File: src/rtl/serial_compare_lsb.sv
// ----------------------------------------------------------------------------
// serial_compare_lsb : bit-serial unsigned magnitude comparator, LSB first
// Revision: 1.0
// ----------------------------------------------------------------------------
`default_nettype none

module serial_compare_lsb #(
  parameter int WIDTH = 8
) (
  input  logic             clk,
  input  logic             rst_n,
  input  logic             start,
  input  logic [WIDTH-1:0] a,
  input  logic [WIDTH-1:0] b,
  output logic             busy,
  output logic             done,
  output logic             gt,
  output logic             lt,
  output logic             eq
);

  localparam int CW = $clog2(WIDTH);
  localparam logic [CW-1:0] C_LAST = CW'(WIDTH - 1);

  typedef enum logic [1:0] {
    IDLE  = 2'd0,
    SHIFT = 2'd1,
    DONE  = 2'd2
  } state_t;

  typedef enum logic [1:0] {
    V_EQ = 2'd0,
    V_GT = 2'd1,
    V_LT = 2'd2
  } verdict_t;

  state_t           r_state;
  state_t           w_state_next;
  logic [WIDTH-1:0] r_a;
  logic [WIDTH-1:0] r_b;
  logic [CW-1:0]    r_cnt;
  verdict_t         r_verdict;
  verdict_t         w_verdict;
  logic             w_last;

  // Later (higher) bits overwrite the verdict, so the MSB difference wins.
  always_comb begin
    w_verdict = r_verdict;
    if (r_a[0] && !r_b[0]) begin
      w_verdict = V_GT;
    end else if (!r_a[0] && r_b[0]) begin
      w_verdict = V_LT;
    end
  end

  assign w_last = (r_cnt == C_LAST);

  always_comb begin
    w_state_next = r_state;
    busy         = (r_state != IDLE);
    done         = (r_state == DONE);
    case (r_state)
      IDLE:    if (start) w_state_next = SHIFT;
      SHIFT:   if (w_last) w_state_next = DONE;
      DONE:    w_state_next = IDLE;
      default: w_state_next = IDLE;
    endcase
  end

  always_ff @(posedge clk or negedge rst_n) begin
    if (!rst_n) begin
      r_state <= IDLE;
    end else begin
      r_state <= w_state_next;
    end
  end

  always_ff @(posedge clk or negedge rst_n) begin
    if (!rst_n) begin
      r_a       <= '0;
      r_b       <= '0;
      r_cnt     <= '0;
      r_verdict <= V_EQ;
      gt        <= 1'b0;
      lt        <= 1'b0;
      eq        <= 1'b0;
    end else begin
      case (r_state)
        IDLE: begin
          if (start) begin
            r_a       <= a;
            r_b       <= b;
            r_cnt     <= '0;
            r_verdict <= V_EQ;
          end
        end
        SHIFT: begin
          r_a       <= r_a >> 1;
          r_b       <= r_b >> 1;
          r_verdict <= w_verdict;
          r_cnt     <= w_last ? '0 : r_cnt + CW'(1);
          // Result registers only move on the edge that enters DONE.
          if (w_last) begin
            gt <= (w_verdict == V_GT);
            lt <= (w_verdict == V_LT);
            eq <= (w_verdict == V_EQ);
          end
        end
        default: ;
      endcase
    end
  end

endmodule

`default_nettype wire

File: config.mk
export PLATFORM = asap7
export DESIGN_NAME = serial_compare_lsb
export DESIGN_NICKNAME = d
export VERILOG_FILES = /design/src/rtl/serial_compare_lsb.sv
export SDC_FILE = /design/constraint.sdc
export NUM_CORES = 1
export LEC_CHECK = 0
export ABC_AREA = 1
export BUFFER_PORTS_ARGS = -buffer_cell BUFx2_ASAP7_75t_R
export CORE_MARGIN = 1
export CORE_UTILIZATION = 45
export CORNER = BC
export CTS_CLUSTER_SIZE = 8
export DETAILED_ROUTE_END_ITERATION = 8
export GPL_TIMING_DRIVEN = 0
export PLACE_DENSITY = 0.67
export SETUP_SLACK_MARGIN = 20.0
export SLEW_MARGIN = 20
export SYNTH_ARGS = -nofsm -noshare
export SYNTH_HDL_FRONTEND = slang
export SYNTH_SLANG_ARGS = --single-unit
export TNS_END_PERCENT = 5
File: constraint.sdc
# times in ps, capacitances in fF
create_clock -name clk -period 215 [get_ports clk]
set_input_delay 43 -clock clk [delete_from_list [all_inputs] [get_ports clk]]
set_output_delay 43 -clock clk [all_outputs]
set_load 5 [all_outputs]
==> summary.txt, run 1 <==
Clock tree
  • Clk Latency, worst-skew pair: 37 ps
  • Total CTS buffers: 3
  • Total setup buffers inserted after CTS: 0
  • Worst-path clk slew: 32 ps
  • # clock sinks: 26
  • Clk root buf: BUFx2
  • Post-CTS sizing: 0
  • Max H-tree Level: 1
  • Longest Clk Path Bufs: 2
  • CTS Hold Bufs: 0
  • CTS tree: done

Layout
  • Fill cells: 266
  • Finished Layout Cells: 259
  • Final #Nets: 229
  • N_diodes: 0
  • Area Growth Syn to Fin: 21.2%
  • Layout cell share with drive strength beyond 1: 26.8%

Hold path
  • Hold WC Path Type: in -> async

Place
  • Post-DP HPWL: 282 um
  • Placed Instances: 254
  • Final GP Congestion: 0.509
  • IO buf count: 23

Logic synthesis
  • Yosys cell types: 22
  • Syn Inst Count: 156
  • Syn. warnings: 1
  • Synth Area per Inst: 0.143 um2
  • Ys flop type: DFFASRHQNx1
  • Ys async rst share: 100%
  • Sequential cell area fraction in the yosys report: 44.3%
  • Synthesized cell area: 22.2 um2
  • Register bit total from synthesis: 26
  • Synth area leaders: DFFASRHQNx1, NOR2x1, AOI21x1, NAND2x1, AND2x2
  • Share of the synthesized area in the top cell type: 44.3%
  • Post-synth top area cell: DFFASRHQNx1

Pwr
  • Peak VDD IR: 6.55 mV
  • Pwr/cell area: 42200 nW/um2
  • Leak: 12.6 nW

Timing
  • Clk_skew: 3.35 ps
  • Max Freq: 5310 MHz
  • Worst-margin pin slew: 82.9 ps
  • Period Utilization, post-route: 87.6%
  • Relative slew slack: 74.1%
  • Fin. Hold Viols: 0
  • Final setup violating endpoints: 0
  • Max Slew Vio Count: 0
  • RSZ-0062 raised after global routing: no
  • Crit path time final: 188 ps
  • Final sum of negative setup slack: 0 ps
  • Fin Hold WS: 12.4 ps

Status
  • Status: complete, no violations

Floorplanning
  • Die ar.: 81.6 um2
  • IO Count: 24
  • Area of the core: 47.0 um2
  • Die height: 9.03 um
  • Die width: 9.03 um
  • Starting density of the core: 47.3%
  • FP Rows: 25

Routing
  • Vias: 1421
  • Post-route ant nets: 0
  • Wire per inst: 1.41 um
  • Remaining DRCs: 0
  • DRT iter0 DRCs: 13
  • Drt via density: 5.49
  • Routed WL: 366 um
  • Detailed-router iteration count before antenna repair: 2

Critical path
  • CP Max Fanout: 4
  • Worst EP arrival: 145 ps
  • CP required: 172 ps
  • Setup crit end kind: primary output
  • Critical path class: reg -> out
  • Critical Path Source Type: flop

Global route
  • Largest net degree at the start of global routing: 27
  • Vias in the first global route: 1447
  • First-pass GRT wire length: 630 um
  • Total gr overflow: 0
  • Total track usage: 6.21%

Flow run
  • Max cap viols: 0
==> registers in the layout, indices dropped and copies added, names as in the netlist <==
name and count:
lt 1, gt 1, r_cnt 3, r_state 2
r_verdict 2, r_a 8, eq 1, r_b 8
==> cells by family after synthesis <==
family,Yosys count,share of synthesized area (%)
AOI/OAI and AO/OA,33,17.9
buffers and inverters,22,7.34
DFF,26,44.3
other,1,0.197
and+or+nand+nor,74,30.3
==> critical path, cell delays in order (launching register included) <==
cell and delay, ps:
DFFASRHQNx1 59, AND2x2 25, INVx1 6, BUFx2 19
==> cell type report <==
cell class	instances	area (um2)	area share (%)
clock buffers	4	0.394	1.46
tie cells	26	1.14	4.22
multi-input cells	107	10.7	39.8
plain buffers	6	0.860	3.19
inverters	16	0.773	2.87
flip-flops and latches	26	9.86	36.6
repair buffers	24	1.76	6.54
well taps	50	1.46	5.41
==> cell usage after synthesis (2+ instances only) <==
| master | number |
|---|---|
| OAI22x1 | 5 |
| AND2x2 | 16 |
| NAND3x1 | 2 |
| OAI21x1 | 10 |
| BUFx6f | 2 |
| DFFASRHQNx1 | 26 |
| AOI21x1 | 17 |
| NOR2x1 | 32 |
| NAND2x1 | 20 |
| INVx1 | 14 |
==> cell usage in the layout (no fill, tap or decap) <==
cell type	count
NOR2x1	32
BUFx2	27
DFFASRHQNx1	26
TIEHIx1	26
NAND2x1	20
AOI21x1	17
AND2x2	16
INVx1	14
OAI21x1	10
OAI22x1	5
NAND3x1	2
BUFx6f	2
INVx4	1
NAND2x2	1
NOR2x2	1
OR2x2	1
BUFx4f	1
INVx3	1
BUFx5	1
BUFx12f	1
OR3x1	1
OA21x2	1
BUFx8	1
BUFx3	1
==> report_power, final <==
part / switching (mW) / internal [mW] / total (mW)
clock network: 0.0539 / 0.0401 / 0.0940
logic: 0.392 / 0.265 / 0.657
registers: 0.0799 / 0.306 / 0.386
==> per-stage QoR <==
step | instance area (um2) | setup slack [ps] | util, % | power, mW
floorplan | 23.3 | 74.4 | - | 0.967
global placement | 26.5 | 67.0 | 56.3 | 1.04
global route | 27.0 | 21.6 | 57.3 | 1.18
finish | 27.0 | 26.7 | 57.3 | 1.14
CTS | 26.9 | 21.9 | 57.1 | 1.14
detailed placement | 26.5 | 64.9 | 56.3 | 1.05
==> layer usage <==
metal	routed length [um]	vias to the layer above	global-route usage [%]
M7	0	-	0
M3	182	58	12.2
M5	17	0	2.67
M1	-	565	-
M6	0	0	0
M4	25	16	1.88
M2	141	782	13.7
==> worst paths after layout <==
path	slack, ps	from	cells past startpoint	end
max	27	r_state[1]	3	busy
min in group clk	13	b[7]	3	r_b[7]
max in group asynchronous	181	rst_n	1	lt
max reg2reg	59	r_state[1]	5	r_b[6]
min reg2reg	41	r_cnt[2]	1	r_cnt[2]
min	12	rst_n	1	r_b[6]
(Power assumes the default switching activity.)
==> run 2, diff against run 1 <==
--- a/config.mk
+++ b/config.mk
@@ -8,12 +8,12 @@
 export ABC_AREA = 1
 export BUFFER_PORTS_ARGS = -buffer_cell BUFx2_ASAP7_75t_R
 export CORE_MARGIN = 1
-export CORE_UTILIZATION = 45
+export CORE_UTILIZATION = 52
 export CORNER = BC
 export CTS_CLUSTER_SIZE = 8
 export DETAILED_ROUTE_END_ITERATION = 8
 export GPL_TIMING_DRIVEN = 0
-export PLACE_DENSITY = 0.67
+export PLACE_DENSITY = 0.75
 export SETUP_SLACK_MARGIN = 20.0
 export SLEW_MARGIN = 20
 export SYNTH_ARGS = -nofsm -noshare
==> run 2 against run 1 <==
Cell count down 0.77%. Register-to-register slack got worse by 4 ps. Clock-buffer cell count did not move.
==> summary.txt, run 2 (synthesis gave the netlist of run 1 again) <==
Floorplanning
  • Area of the core: 40.2 um2 (-14%)
  • Starting density of the core: 55.3% (+8.0 points)
  • FP Rows: 23 (-8.0%)
  • Die height: 8.54 um (-5.4%)
  • Die ar.: 72.9 um2 (-11%)
  • IO Count: 24 (unchanged)
  • Die width: 8.54 um (-5.4%)

Clock tree
  • Total CTS buffers: 3 (unchanged)
  • Max H-tree Level: 1 (unchanged)
  • Clk Latency, worst-skew pair: 37 ps (about the same)
  • Clk root buf: BUFx2
  • Longest Clk Path Bufs: 2 (unchanged)
  • # clock sinks: 26 (unchanged)
  • Worst-path clk slew: 33 ps (about the same)
  • CTS tree: done
  • Post-CTS sizing: 0 (unchanged)

Status
  • Status: complete, no violations

Global route
  • Vias in the first global route: 1442 (-0.35%)
  • Total track usage: 6.98% (+0.77 points)
  • Largest net degree at the start of global routing: 27 (unchanged)
  • First-pass GRT wire length: 620 um (-1.6%)
  • Total gr overflow: 0 (unchanged)

Pwr
  • Leak: 12.9 nW (+2.3%)
  • Pwr/cell area: 42200 nW/um2 (about the same)
  • P_int: 0.614 mW (+0.51%)
  • Total power: 1.14 mW (+0.32%)
  • Reg power frac: 33.7% (-0.2 points)
  • Clk pwr share: 8.3% (about the same)
  • Peak VDD IR: 10.8 mV (+65%)
  • Net Sw Frac: 46.2% (-0.11 points)
  • Sw Pwr: 0.526 mW (about the same)
  • Comb power frac: 58.0% (+0.2 points)

Routing
  • Remaining DRCs: 0 (unchanged)
  • Routed M2 length: 132 um (-6.4%)
  • Vias: 1405 (-1.1%)
  • WL M4: 24 um (-4.0%)
  • Drt via density: 5.47 (-0.36%)
  • Detailed-router iteration count before antenna repair: 3 (+1)
  • Routed WL: 366 um (unchanged)
  • Wire per inst: 1.42 um (+0.78%)
  • DRT iter0 DRCs: 25 (+12)
  • M3 WL post-DR: 190 um (+4.4%)
  • Post-route ant nets: 0 (unchanged)

Timing
  • Period Utilization, post-route: 85.0% (-2.6 points)
  • Clk_skew: 3.95 ps (+0.595 ps)
  • Crit path time final: 183 ps (-5.50 ps)
  • Fin. Hold Viols: 0 (unchanged)
  • Max Freq: 5470 MHz (+3.0%)
  • Relative slew slack: 72.7% (-1.4 points)
  • Final Worst Setup Slack: 32.2 ps (+5.50 ps)
  • Worst-margin pin slew: 87.3 ps (+4.43 ps)
  • Max Slew Vio Count: 0 (unchanged)
  • Final setup violating endpoints: 0 (unchanged)
  • RSZ-0062 raised after global routing: no
  • Final sum of negative setup slack: 0 ps (unchanged)

Place
  • IO buf count: 23 (unchanged)
  • Placement Setup Slack: 64.7 ps (-0.146 ps)
  • Post-DP HPWL: 276 um (-2.1%)
  • Final GP Congestion: 0.498 (-2.2%)

Critical path
  • Worst reg2reg startpoint: r_state[1]
  • CP required: 172 ps (about the same)
  • Worst EP arrival: 140 ps (-6 ps)
  • Setup crit end kind: primary output
  • Worst Reg-to-Reg Cells: 5 (unchanged)
  • Critical path class: reg -> out
  • Setup slack, reg-to-reg: 55 ps (-4 ps)
  • CP Max Fanout: 2 (-2)
  • Worst flop-to-flop path endpoint: r_a[6]
  • Critical Path Source Type: flop

Layout
  • Util after Layout: 67.1% (+9.8 points)
  • Most frequent cells in the layout: NOR2x1, BUFx2, DFFASRHQNx1, TIEHIx1, NAND2x1
  • Register area: 9.86 um2 (unchanged)
  • Layout cell share with drive strength beyond 1: 27.5% (+0.69 points)
  • Multi-input gate area: 10.7 um2 (unchanged)
  • N_diodes: 0 (unchanged)
  • Most common library cell in the layout ignoring fill and taps: NOR2x1
  • Largest registers: r_a: 8 flops, r_b: 8 flops, r_cnt: 3 flops
  • Fill cells: 205 (-23%)
  • Area Growth Syn to Fin: 21.4%
  • Final #Nets: 231 (+0.87%)

Hold path
  • Hold path start: b[7]
  • Hold Crit Depth: 3
  • Hold path endpoint: r_b[7]
  • Hold WC Path Type: in -> reg

Flow run
  • Max cap viols: 0 (unchanged)
[run 2: changes by cell type in the layout (fill, tap and decap cells not counted)]
cell,before,now
BUFx3,1,3
[run 2: cell type report]
class / instances / area share [%]
multi-input cells: 107 / 39.7
flip-flops and latches: 26 / 36.5
repair buffers: 26 / 7.18
well taps: 46 / 4.96
tie cells: 26 / 4.21
plain buffers: 6 / 3.18
inverters: 16 / 2.86
clock buffers: 4 / 1.46
[run 2: critical path: stages, from the launching register on]
cell and delay, ps:
DFFASRHQNx1 55, AND2x2 22, INVx1 6, BUFx2 19
[run 2: how the worst max path moves through the flow]
| stage | startpoint | end | slack, ps | cells past startpoint |
|---|---|---|---|---|
| floorplan | r_state[1] | r_a[3] | 74 | 4 |
| global placement | r_state[1] | r_a[6] | 65 | 4 |
| detailed placement | r_state[1] | r_a[6] | 65 | 4 |
| CTS | r_state[1] | busy | 20 | 3 |
| global route | r_state[1] | busy | 27 | 3 |
| finish | r_state[0] | busy | 32 | 3 |
[run 2: layer usage]
metal,up-vias,GRT usage (%),part of all wire (%)
M5,0,2.98,5.2
M6,0,0,0
M4,17,1.95,6.6
M7,-,0,0
M3,55,14.5,52
M1,569,-,-
M2,764,14.7,36
[run 2: power groups by stage]
stage / registers, mW / clock network, mW / logic (mW)
after detailed placement: 0.391 / 0 / 0.657
final: 0.384 / 0.0948 / 0.661
after floorplan: 0.383 / 0 / 0.584
after global placement: 0.389 / 0 / 0.646
after global routing: 0.390 / 0.101 / 0.693
after CTS: 0.386 / 0.0972 / 0.659
[run 2: what timing repair did]
action | 4_1_cts | 5_1_grt
setup endpoints to repair | 0 | 1
setup buffers | 0 | 3
hold buffers | 0 | 0
[run 2: per-stage QoR]
stage                     instance area (um2)  hold slack, ps  std cells
final                                    27.0            11.9        257
after global routing                     27.0            10.7        257
after CTS                                26.8            11.3        254
after detailed placement                 26.4            40.3        250
after global placement                   26.4            38.6        250
after floorplan                          23.3            26.1        181
